[src/rtl/gshare_predictor.sv]
// gshare global branch predictor.
// The speculative global history is XORed with PC bits to index a table of
// saturating counters. The prediction is returned combinationally, and the
// index plus a history snapshot travel down the pipeline with the branch.
// When the branch resolves, its counter is trained; on a mispredict the
// history is rebuilt from the snapshot.
// After reset, the table is swept to weakly-not-taken before predictions
// are reported as valid.
module gshare_predictor #(
    parameter int HIST_W = 8,
    parameter int CTR_W  = 2,
    parameter int PC_LSB = 2
) (
    input  logic              clk,
    input  logic              rst_n,
    input  logic [31:0]       pc_in,
    input  logic              predict_valid,
    input  logic              stall,
    output logic              predict_taken,
    output logic [HIST_W-1:0] predict_index,
    output logic [HIST_W-1:0] predict_bhr,
    input  logic              resolve_valid,
    input  logic [HIST_W-1:0] resolve_index,
    input  logic [HIST_W-1:0] resolve_bhr,
    input  logic              resolve_taken,
    input  logic              resolve_mispredict,
    output logic [HIST_W-1:0] bhr_out,
    output logic              ready
);

    localparam int DEPTH = 1 << HIST_W;
    localparam logic [CTR_W-1:0] CTR_WNT = {1'b0, {(CTR_W-1){1'b1}}};
    localparam logic [CTR_W-1:0] CTR_MAX = {CTR_W{1'b1}};
    localparam logic [CTR_W-1:0] CTR_MIN = {CTR_W{1'b0}};

    typedef enum logic [0:0] {
        ST_INIT = 1'b0,
        ST_RUN  = 1'b1
    } state_t;

    state_t             state_r;
    state_t             state_s;
    logic [HIST_W-1:0]  init_ptr_r;
    logic [HIST_W-1:0]  init_ptr_s;
    logic [HIST_W-1:0]  spec_bhr_r;
    logic [HIST_W-1:0]  bhr_next_s;
    logic [CTR_W-1:0]   pht_r [DEPTH];

    logic               ready_s;
    logic [HIST_W-1:0]  idx_s;
    logic               taken_s;
    logic               accept_s;
    logic               repair_s;
    logic               train_s;
    logic               unused_s;

    // Saturating step of one counter: up on taken, down on not-taken, never wraps.
    function automatic logic [CTR_W-1:0] sat_step(input logic [CTR_W-1:0] ctr,
                                                  input logic             up);
        logic [CTR_W-1:0] res;
        res = ctr;
        if (up) begin
            if (ctr != CTR_MAX) begin
                res = ctr + {{(CTR_W-1){1'b0}}, 1'b1};
            end else begin
                res = ctr;
            end
        end else begin
            if (ctr != CTR_MIN) begin
                res = ctr - {{(CTR_W-1){1'b0}}, 1'b1};
            end else begin
                res = ctr;
            end
        end
        return res;
    endfunction

    // PC bits outside the index window and the snapshot MSB carry no information here.
    assign unused_s = ^{pc_in[31:PC_LSB+HIST_W], pc_in[PC_LSB-1:0], resolve_bhr[HIST_W-1]};

    // Init sweep sequencing: walk every entry once, then enter RUN.
    always_comb begin
        state_s    = state_r;
        init_ptr_s = init_ptr_r;
        case (state_r)
            ST_INIT: begin
                init_ptr_s = init_ptr_r + {{(HIST_W-1){1'b0}}, 1'b1};
                if (init_ptr_r == {HIST_W{1'b1}}) begin
                    state_s = ST_RUN;
                end else begin
                    state_s = ST_INIT;
                end
            end
            ST_RUN: begin
                state_s    = ST_RUN;
                init_ptr_s = init_ptr_r;
            end
            default: begin
                state_s    = ST_INIT;
                init_ptr_s = {HIST_W{1'b0}};
            end
        endcase
    end

    // Prediction lookup and control qualifiers; table reads see pre-update contents.
    always_comb begin
        ready_s  = (state_r == ST_RUN);
        idx_s    = spec_bhr_r ^ pc_in[PC_LSB+HIST_W-1:PC_LSB];
        if (ready_s) begin
            taken_s = pht_r[idx_s][CTR_W-1];
        end else begin
            taken_s = 1'b0;
        end
        accept_s = ready_s & predict_valid & ~stall;
        train_s  = ready_s & resolve_valid;
        repair_s = train_s & resolve_mispredict;
    end

    // Next speculative history: a repair from the older branch overrides a younger shift.
    always_comb begin
        bhr_next_s = spec_bhr_r;
        if (repair_s) begin
            bhr_next_s = {resolve_bhr[HIST_W-2:0], resolve_taken};
        end else if (accept_s) begin
            bhr_next_s = {spec_bhr_r[HIST_W-2:0], taken_s};
        end else begin
            bhr_next_s = spec_bhr_r;
        end
    end

    // Control state, sweep pointer and speculative history registers.
    always_ff @(posedge clk) begin
        if (!rst_n) begin
            state_r    <= ST_INIT;
            init_ptr_r <= {HIST_W{1'b0}};
            spec_bhr_r <= {HIST_W{1'b0}};
        end else begin
            state_r    <= state_s;
            init_ptr_r <= init_ptr_s;
            spec_bhr_r <= bhr_next_s;
        end
    end

    // Pattern table: init sweep writes weakly-not-taken, afterwards one training write per cycle.
    always_ff @(posedge clk) begin
        if (rst_n && (state_r == ST_INIT)) begin
            pht_r[init_ptr_r] <= CTR_WNT;
        end else if (rst_n && train_s) begin
            pht_r[resolve_index] <= sat_step(pht_r[resolve_index], resolve_taken);
        end
    end

    // Output drive; history is held at zero throughout the sweep.
    always_comb begin
        ready         = ready_s;
        predict_taken = taken_s;
        predict_index = idx_s;
        predict_bhr   = spec_bhr_r;
        bhr_out       = spec_bhr_r;
    end

endmodule

[config.mk]
export PLATFORM = asap7
export DESIGN_NAME = gshare_predictor
export DESIGN_NICKNAME = d
export VERILOG_FILES = /design/src/rtl/gshare_predictor.sv
export SDC_FILE = /design/constraint.sdc
export NUM_CORES = 1
export LEC_CHECK = 0
export ABC_AREA = 1
export ABC_CLOCK_PERIOD_IN_PS = 500
export BUFFER_PORTS_ARGS = -buffer_cell BUFx2_ASAP7_75t_R
export CORE_UTILIZATION = 50
export CORNER = TC
export CTS_BUF_LIST = BUFx2_ASAP7_75t_R BUFx4_ASAP7_75t_R BUFx8_ASAP7_75t_R
export DETAILED_ROUTE_END_ITERATION = 10
export MAX_ROUTING_LAYER = M5
export PLACE_DENSITY_LB_ADDON = 0.15
export SYNTH_ARGS = -nofsm -noshare
export SYNTH_HDL_FRONTEND = slang
export SYNTH_SLANG_ARGS = --single-unit
[constraint.sdc]
# times in ps, capacitances in fF
create_clock -name clk -period 500 [get_ports clk]
set_clock_uncertainty 15 [all_clocks]
set_input_delay 100 -clock clk [delete_from_list [all_inputs] [get_ports clk]]
set_output_delay 100 -clock clk [all_outputs]
set_load 5 [all_outputs]
==> reports/qor.csv, run 1 <==
metric,value,unit
status,"complete, but fails checks",
failing checks,negative setup slack,
"commonest non-fill, non-tap cell in the layout",AOI21x1,
largest net degree at the start of global routing,48,
Inst Count DP,4785,
Post-Synthesis Cells,4400,
RSZ-0062 raised after global routing,yes,
CTS tree,built,
RePlAce Congestion,0.649,
Unique masters post-synth,32,
row count,118,
measured slew at the worst slew-check pin,166,ps
first-pass GRT wire length,19100,um
crit path max fanout,9,
Max-Cap Viols,0,
LEAKAGE,502,nW
"Arr. time, crit path",471,ps
power density cells,5010,nW/um^2
DIE HEIGHT,34.1,um
min Tclk post-route,586,ps
Synth warnings,1,
Total GRT Usage,17.4,%
max frequency,1.71,GHz
Seq cells post-synth,529,
Top Ports,81,
port bufs,55,
maximum clock path buffer count,3,
vias in the first global route,32200,
Tot Pwr,0.00276,W
sequential area share after synthesis,29.9,%
area of the multi-input gates,301,um^2
# fillers,5798,
grt total ovfl,0,
Final setup viols,1,
Layout area overhead,6.82,%
Worst-Skew Late Latency,93,ps
Die Footprint,1160,um^2
First-pass DRT Iterations,5,
post-detailed-route via-to-cell ratio,7.43,
Routed Antenna Nets,0,
CTS Sinks,529,
"Slew Viols, Final",0,
WL/cell,2.62,um
Clock Pin Slew Worst Setup and Hold Paths,14,ps
cts hold-fix bufs,0,
antenna cell count,0,
detailed-route via count,36500,
Final #Nets,4628,
crit start category,flip-flop,
Reg area,154,um^2
Starting Density,50.5,%
Post-synth ARST share,0,%
Crit Path Class,flip-flop to output pin,
Mapped Nets,4455,
Mapped Area,516,um^2
Final WS setup,-86.0,ps
share of cells above drive strength 1,18.4,%
Core Area,1020,um^2
Die Wd,34.1,um
final core occ,53.9,%
"commonest non-fill, non-tap cells in the layout","AOI21x1, NOR2x1, INVx1, DFFHQNx1, NAND2x1",
CTS H-tree depth,3,
1st-iter DRT viols,421,
CTS buffer count,70,
Peak supply drop,2020,uV
post-DP HPWL,9230,um
"Cell Count, Final, Fillers Out",4914,
Syn Area/Cell,0.117,um^2
Final Hold Vio Count,0,
Post-synth top flop,DFFHQNx1,
CP endpoint kind,output pin,
worst path required time,385,ps
type of the tightest min-delay check,input port to flip-flop,
Slew Limit Headroom,48.3,%
root buf cell,BUFx8,
period utilization,117,%
Post-route DRC,0,
Routed WL,12900,um
==> routing by layer <==
metal	GRT usage, %	share of wire [%]	wire length, um
M5	1.73	1.3	173
M3	26.7	48	6140
M2	34.5	42	5350
M7	-	0	0
M4	2.10	9.6	1230
M6	-	0	0
==> sequential cells by signal (all words and copies together), names as in the netlist <==
register / count
bhr_out: 8
init_ptr_r: 8
pht_r: 512
ready: 1
==> report_power, final <==
part,leakage [nW],internal [W],switching (W)
Combinational,363,0.000139,0.000239
Clock,22.4,0.000625,0.000474
Sequential,116,0.00128,0.00000785
Total,502,0.00204,0.000721
==> worst paths after layout <==
check	startpoint	endpoint	slack [ps]	cells after the start
worst max-delay path	bhr_out[0]	predict_taken	-86	14
worst min-delay path	resolve_bhr[0]	bhr_out[1]	23	3
worst max register to register	ready	pht_r[43][1]	55	11
worst min register to register	pht_r[243][0]	pht_r[243][0]	50	3
==> cell families (layout without fill, tap and decap cells) <==
logic type | Yosys count | after routing | synth area share [%]
AND/OR/NAND/NOR | 1495 | 1495 | 25.5
AO/OA/AOI/OAI | 1460 | 1460 | 32.4
buffers and inverters | 906 | 1124 | 11.9
flip-flops | 529 | 529 | 29.9
XOR/XNOR | 10 | 10 | 0.311
==> timing repair <==
action	in CTS	in global routing
pin swaps	6	11
cloned	0	0
setup buffers	3	9
gates resized for setup	7	6
setup endpoints to repair	1	1
==> critical path, stage by stage (launching register included) <==
cell	delay, ps
DFFHQNx1	63
XNOR2x2	52
BUFx12f	25
BUFx4f	25
BUFx3	22
AOI21x1	13
AOI21x1	13
OAI21x1	12
AOI21x1	15
OAI21x1	23
AOI21x1	16
OAI21x1	24
AOI21x1	19
OA21x2	27
BUFx3	23
==> through the flow <==
| stage | area [um^2] | setup TNS (ps) | setup slack [ps] | hold WS, ps |
|---|---|---|---|---|
| 2_1_floorplan | 516 | 0 | 16.2 | 47.1 |
| 3_3_place_gp | 532 | -14636 | -38.3 | 50.0 |
| 3_5_place_dp | 532 | -14935 | -40.5 | 50.2 |
| 4_1_cts | 550 | -87.6 | -87.6 | 13.9 |
| 5_1_grt | 551 | -101 | -101 | 16.2 |
| 6_report | 551 | -86.0 | -86.0 | 23.4 |
==> final cells by class <==
type / instances / share of cell area, %
Clock buffer: 110 / 3.03
Clock inverter: 7 / 0.0820
Inverter: 631 / 5.06
Multi-Input combinational cell: 2965 / 54.5
Sequential cell: 529 / 28.0
Tap cell: 296 / 1.57
Timing Repair Buffer: 376 / 7.74
==> cell usage after synthesis (4+ instances only) <==
library cell	instances	share of area (%)
INVx1	627	5.3
DFFHQNx1	529	30
AO21x1	120	2.0
BUFx3	54	0.92
BUFx12f	56	2.8
OA21x2	69	1.4
BUFx4f	6	0.14
XOR2x2	4	0.12
BUFx6f	17	0.48
AOI211x1	21	0.71
OAI21x1	290	6.6
BUFx5	8	0.18
NOR3x1	7	0.22
BUFx2	129	1.8
XNOR2x2	6	0.19
AND3x1	22	0.37
OR3x1	28	0.47
NOR2x1	844	14
AOI21x1	951	21
AND2x2	269	4.6
AO22x1	6	0.15
NAND2x1	318	5.4
BUFx4	5	0.099
Note: power is estimated with default switching activity, not from simulation.
==> run 2: changes to the inputs <==
--- a/config.mk
+++ b/config.mk
@@ -13,7 +13,7 @@
 export CTS_BUF_LIST = BUFx2_ASAP7_75t_R BUFx4_ASAP7_75t_R BUFx8_ASAP7_75t_R
 export DETAILED_ROUTE_END_ITERATION = 10
 export MAX_ROUTING_LAYER = M5
-export PLACE_DENSITY_LB_ADDON = 0.15
+export PLACE_DENSITY = 0.74
 export SYNTH_ARGS = -nofsm -noshare
 export SYNTH_HDL_FRONTEND = slang
 export SYNTH_SLANG_ARGS = --single-unit
==> run 2 against run 1 <==
Effect of this change:
- register-to-register slack better by 8 ps
- via count up 0.84%
- largest cell class unchanged
- clock-buffer cell count fell by 2
- the run still ends with negative setup slack unresolved
- largest power group unchanged
==> reports/qor.csv, run 2 (synthesized netlist as in run 1, its figures left out) <==
metric,value,unit,change
status,"complete, but fails checks",,unchanged
failing checks,negative setup slack,,unchanged
Crit. path cell count,12,,was 14
Hold WS,19.2,ps,was 23.4 ps
Final Hold Vio Count,0,,unchanged
Final #Nets,4606,,"was 4,628"
"Slew Viols, Final",0,,unchanged
Starting Density,50.5,%,unchanged
crit path max fanout,14,,was 9
fin area,550,um^2,was 551 um^2
root buf cell,BUFx8,,unchanged
max frequency,1.73,GHz,was 1.71 GHz
vias in the first global route,32400,,was 32.2k
Final setup viols,1,,unchanged
cell-internal power,0.00204,W,about the same
first-pass GRT wire length,18500,um,"was 19,100 um"
RePlAce Congestion,0.663,,was 0.649
Layout area overhead,6.66,%,was 6.82%
period utilization,116,%,was 117%
type of the tightest min-delay check,input port to flip-flop,,unchanged
CP max-delay cell,DFFHQNx1,,unchanged
worst r2r path cells,11,,unchanged
cts hold-fix bufs,0,,unchanged
post-detailed-route via-to-cell ratio,7.52,,was 7.43
Routed WL,12400,um,"was 12,900 um"
hold path depth,3,,unchanged
routed length on M2,4550,um,was 5350 um
Core Area,1020,um^2,unchanged
"Arr. time, crit path",465,ps,was 471 ps
CTS Sinks,529,,unchanged
largest net degree at the start of global routing,35,,was 48
Final WS setup,-79.6,ps,was -86.0 ps
Routed Antenna Nets,0,,unchanged
RSZ-0062 raised after global routing,yes,,unchanged
Switching Share,26.1,%,about the same
Peak supply drop,1970,uV,was 2020 uV
"commonest non-fill, non-tap cells in the layout","AOI21x1, NOR2x1, INVx1, DFFHQNx1, NAND2x1",,unchanged
Reg power frac,46.6,%,was 46.5%
crit start category,flip-flop,,unchanged
row count,118,,unchanged
power density cells,5010,nW/um^2,about the same
CP endpoint kind,output pin,,unchanged
Slew Limit Headroom,55.3,%,was 48.3%
WL M3,6060,um,was 6140 um
Placed Area,531,um^2,was 532 um^2
Clock Pin Slew Worst Setup and Hold Paths,15,ps,was 14 ps
detailed-route via count,36800,,was 36.5k
"Cell Count, Final, Fillers Out",4895,,"was 4,914"
"commonest non-fill, non-tap cell in the layout",AOI21x1,,unchanged
share of cells above drive strength 1,18.1,%,was 18.4%
"delay-heaviest family, CP",compound AO/OA/AOI/OAI gates,,unchanged
Fin Setup TNS,-79.6,ps,was -86.0 ps
antenna cell count,0,,unchanged
Post-route DRC,0,,unchanged
NetSw,0.000720,W,was 0.000721 W
CP bufs+invs,3,,was 4
Crit Path Class,flip-flop to output pin,,unchanged
grt total ovfl,0,,unchanged
Largest register FFs,512,,unchanged
Worst-Skew Late Latency,93,ps,about the same
Inst Count DP,4770,,"was 4,785"
CTS H-tree depth,3,,unchanged
CP Cell Sequence,XNOR2x2 -> BUFx12f -> BUFx12f -> AO21x1 -> OAI21x1 -> AOI21x1 -> OAI21x1 -> AOI21x1 -> OAI21x1 -> AOI21x1 -> OA21x2 -> BUFx4f,,was XNOR2x2 -> BUFx12f -> BUFx4f -> BUFx3 -> AOI21x1 -> AOI21x1 -> OAI21x1 -> AOI21x1 -> OAI21x1 -> AOI21x1 -> OAI21x1 -> AOI21x1 -> OA21x2 -> BUFx3
M4 WL,1570,um,was 1230 um
# fillers,5279,,"was 5,798"
maximum clock path buffer count,3,,unchanged
worst path required time,385,ps,about the same
LEAKAGE,502,nW,about the same
Tot Pwr,0.00276,W,about the same
Max-Cap Viols,0,,unchanged
"Most flops, register",pht_r,,unchanged
CTS buffer count,67,,was 70
Clk pwr share,39.8,%,about the same
Total GRT Usage,16.7,%,was 17.4%
DIE HEIGHT,34.1,um,unchanged
WL/cell,2.54,um,was 2.62 um
min Tclk post-route,580,ps,was 586 ps
1st-iter DRT viols,435,,was 421
measured slew at the worst slew-check pin,143,ps,was 166 ps
First-pass DRT Iterations,4,,was 5
CTS tree,built,,unchanged
"Largest stage delay, worst path",62,ps,was 63 ps
port bufs,55,,unchanged
Top Ports,81,,unchanged
Die Footprint,1160,um^2,unchanged
Logic pwr share,13.6,%,was 13.7%
post-DP HPWL,8740,um,was 9230 um
Die Wd,34.1,um,unchanged
-- run 2: area by class of cell --
type	instances	area, um^2	area share, %
well taps	296	8.63	1.57
repair buffers	357	41.8	7.60
flip-flops and latches	529	154	28.0
multi-input cells	2965	301	54.6
inverters	631	27.9	5.07
clock buffers	108	16.5	3.01
clock inverters	9	0.627	0.114
-- run 2: path summary, 6_finish.rpt --
| path | to | from | slack, ps |
|---|---|---|---|
| setup reg to reg | pht_r[181][0] | ready | 63 |
| hold reg to reg | pht_r[179][0] | pht_r[179][0] | 51 |
| setup / recovery | predict_taken | bhr_out[0] | -80 |
| hold / removal | bhr_out[0] | resolve_taken | 19 |
-- run 2: per-stage QoR --
stage / util [%] / setup slack (ps)
2_1_floorplan: - / 16.2
3_3_place_gp: 52.0 / -32.9
3_5_place_dp: 52.0 / -36.9
4_1_cts: 53.8 / -76.2
5_1_grt: 53.9 / -94.1
6_report: 53.9 / -79.6
-- run 2: worst register-to-register path: cells and delay by family, from the launching register on --
kind / cells / stage delay [ps]
and+or+nand+nor: 6 / 219
AOI/OAI and AO/OA: 2 / 38
DFF: 1 / 65
buffers and inverters: 3 / 85
-- run 2: metal layers --
metal  track usage, %  share of wire (%)
M3               26.3                 49
M7                  -                  0
M5               2.17                1.9
M4               2.33                 13
M2               31.7                 37
M6                  -                  0
-- run 2: power groups by stage --
stage	clock (W)	combinational, W	sequential, W
final	0.00110	0.000375	0.00128
after global routing	0.00114	0.000388	0.00128
after CTS	0.00110	0.000372	0.00129
after detailed placement	0	0.000367	0.00132
after global placement	0	0.000365	0.00132
after floorplan	0	0.000285	0.00132
-- run 2: repair_timing --
action / 4_1_cts / 5_1_grt
pin swaps: 6 / 2
setup endpoints to repair: 1 / 1
gates resized for setup: 25 / 1
gates cloned: 3 / 0
setup buffers: 5 / 0
==> run 3: changes to the inputs <==
--- a/config.mk
+++ b/config.mk
@@ -8,12 +8,15 @@
 export ABC_AREA = 1
 export ABC_CLOCK_PERIOD_IN_PS = 500
 export BUFFER_PORTS_ARGS = -buffer_cell BUFx2_ASAP7_75t_R
+export CORE_MARGIN = 1
 export CORE_UTILIZATION = 50
 export CORNER = TC
 export CTS_BUF_LIST = BUFx2_ASAP7_75t_R BUFx4_ASAP7_75t_R BUFx8_ASAP7_75t_R
+export CTS_CLUSTER_DIAMETER = 8
 export DETAILED_ROUTE_END_ITERATION = 10
 export MAX_ROUTING_LAYER = M5
 export PLACE_DENSITY = 0.74
+export REMOVE_ABC_BUFFERS = 1
 export SYNTH_ARGS = -nofsm -noshare
 export SYNTH_HDL_FRONTEND = slang
 export SYNTH_SLANG_ARGS = --single-unit
==> run 3 against run 2 <==
Effect of this change:
- design area about the same
- the run still ends with negative setup slack unresolved
- largest power group unchanged
- die area unchanged
- setup slack better by 1.8 ps
- fmax up 0.32%
- clock power about the same
- non-clock buffer count up 13
- final cell count up 0.31%
- worst hold slack better by 1.4 ps
==> reports/qor.csv, run 3 (synthesized netlist as in run 1, its figures left out) <==
metric,value,unit,change
Clk pwr share,40.1,%,was 39.8%
CTS Sinks,529,,unchanged
measured slew at the worst slew-check pin,128,ps,was 143 ps
first-pass GRT wire length,18400,um,"was 18,500 um"
pre-CTS WS,-35.2,ps,was -36.9 ps
status,"complete, but fails checks",,unchanged
"Arr. time, crit path",463,ps,was 465 ps
Reg power frac,46.3,%,was 46.6%
Top Ports,81,,unchanged
CTS buffer count,71,,was 67
CP bufs+invs,3,,unchanged
Total GRT Usage,16.6,%,was 16.7%
row count,118,,unchanged
Clock Pin Slew Worst Setup and Hold Paths,15,ps,about the same
CP max-delay cell,DFFHQNx1,,unchanged
port bufs,55,,unchanged
Die Wd,34.1,um,unchanged
DIE HEIGHT,34.1,um,unchanged
Routed WL,12400,um,about the same
1st-iter DRT viols,514,,was 435
"commonest non-fill, non-tap cells in the layout","AOI21x1, NOR2x1, INVx1, DFFHQNx1, NAND2x1",,unchanged
NetSw,0.000718,W,was 0.000720 W
Post-route DRC,0,,unchanged
Largest register FFs,512,,unchanged
LEAKAGE,500,nW,was 502 nW
CTS H-tree depth,3,,unchanged
"Slew Viols, Final",0,,unchanged
cell-internal power,0.00206,W,was 0.00204 W
vias in the first global route,32700,,was 32.4k
crit start category,flip-flop,,unchanged
Final setup viols,1,,unchanged
Max-Cap Viols,0,,unchanged
"delay-heaviest family, CP",compound AO/OA/AOI/OAI gates,,unchanged
"Largest stage delay, worst path",63,ps,was 62 ps
Final #Nets,4623,,"was 4,606"
WL/cell,2.52,um,was 2.54 um
RR Startpoint,ready,,unchanged
type of the tightest min-delay check,input port to flip-flop,,unchanged
CP Cell Sequence,XNOR2x2 -> BUFx6f -> BUFx3 -> AO21x1 -> OAI21x1 -> AOI21x1 -> OAI21x1 -> AOI21x1 -> OAI21x1 -> AOI21x1 -> OA21x2 -> BUFx3,,was XNOR2x2 -> BUFx12f -> BUFx12f -> AO21x1 -> OAI21x1 -> AOI21x1 -> OAI21x1 -> AOI21x1 -> OAI21x1 -> AOI21x1 -> OA21x2 -> BUFx4f
Final Hold Vio Count,0,,unchanged
share of cells above drive strength 1,18.4,%,was 18.1%
Routed Antenna Nets,0,,unchanged
Peak supply drop,1930,uV,was 1970 uV
RePlAce Congestion,0.659,,was 0.663
Layout area overhead,6.67,%,was 6.66%
power density cells,5040,nW/um^2,was 5010 nW/um^2
min Tclk post-route,578,ps,was 580 ps
maximum clock path buffer count,3,,unchanged
Core Area,1020,um^2,unchanged
Starting Density,50.5,%,unchanged
"commonest non-fill, non-tap cell in the layout",AOI21x1,,unchanged
worst path required time,385,ps,about the same
final core occ,53.9,%,about the same
grt total ovfl,0,,unchanged
RSZ-0062 raised after global routing,yes,,unchanged
failing checks,negative setup slack,,unchanged
max frequency,1.73,GHz,about the same
First-pass DRT Iterations,5,,was 4
hold path start,resolve_bhr[0],,was resolve_taken
"Most flops, register",pht_r,,unchanged
Worst-Skew Late Latency,94,ps,was 93 ps
Final WS setup,-77.8,ps,was -79.6 ps
antenna cell count,0,,unchanged
Logic pwr share,13.5,%,was 13.6%
detailed-route via count,36700,,was 36.8k
post-DP HPWL,8770,um,was 8740 um
cts hold-fix bufs,0,,unchanged
Die Footprint,1160,um^2,unchanged
Crit Path Class,flip-flop to output pin,,unchanged
CP endpoint kind,output pin,,unchanged
Slew Limit Headroom,60.0,%,was 55.3%
Switching Share,25.9,%,was 26.1%
root buf cell,BUFx8,,unchanged
crit path max fanout,11,,was 14
period utilization,116,%,about the same
crit path from,bhr_out[0],,unchanged
CTS tree,built,,unchanged
post-detailed-route via-to-cell ratio,7.48,,was 7.52
largest net degree at the start of global routing,28,,was 35
## run 3: cell types whose count changed in the layout (fill, tap and decap cells not counted)
cell | previous run | this run
BUFx4f | 6 | 2
INVx2 | 7 | 4
BUFx4 | 0 | 1
BUFx6f | 134 | 130
INVx6 | 0 | 1
BUFx10 | 7 | 3
BUFx3 | 148 | 173
BUFx8 | 86 | 88
BUFx24 | 3 | 1
BUFx2 | 73 | 76
## run 3: worst register-to-register path, stage by stage, from the launching register on
cell,delay [ps]
DFFHQNx1,66
INVx2,30
AND3x1,39
BUFx3,40
AO21x1,35
INVx1,14
OR3x1,43
NOR2x1,25
BUFx3,44
AND2x2,50
NOR2x1,17
AOI21x1,14
## run 3: cell type report
class | count | area (um^2)
Fill cell | 5198 | 472
Clock buffer | 112 | 17.0
Clock inverter | 7 | 0.569
Timing Repair Buffer | 370 | 41.5
Multi-Input combinational cell | 2965 | 301
Sequential cell | 529 | 154
Inverter | 631 | 27.9
Tap cell | 296 | 8.63
## run 3: path summary, 6_finish.rpt
check	to	slack (ps)	depth (start not counted)
hold reg to reg	pht_r[35][0]	51	3
setup reg to reg	pht_r[245][1]	51	11
hold / removal	bhr_out[1]	21	3
setup / recovery	predict_taken	-78	12
## run 3: layer usage
layer	share of wire (%)	vias up	global-route usage, %	wire (um)
M3	49	2222	26.1	6030
M2	36	20100	31.3	4450
M5	1.8	0	1.74	219
M6	0	0	-	0
M7	0	-	-	0
M4	13	168	2.67	1670
M1	-	14200	-	-
## run 3: metrics by stage
step	area [um^2]	std cells	TNS (ps)	hold slack [ps]	power (W)
after floorplan	483	4125	-331692	47.1	0.00156
after global placement	530	4777	-9312	50.0	0.00169
after detailed placement	530	4777	-10754	50.5	0.00169
after CTS	550	4906	-74.5	13.0	0.00278
after global routing	550	4910	-92.9	16.4	0.00284
final	550	4910	-77.8	20.6	0.00277
## run 3: repair_timing
action                     4_1_cts  5_1_grt
pin swaps                        4        0
setup buffers                    9        3
setup endpoints to repair        1        1
cloned                           1        1
gates resized for setup          9        2
## run 3: power groups by stage
stage,registers (W),logic [W],clock network (W)
global route,0.00129,0.000389,0.00116
finish,0.00129,0.000375,0.00111
CTS,0.00129,0.000372,0.00112
detailed placement,0.00132,0.000367,0
global placement,0.00132,0.000365,0
floorplan,0.00132,0.000240,0
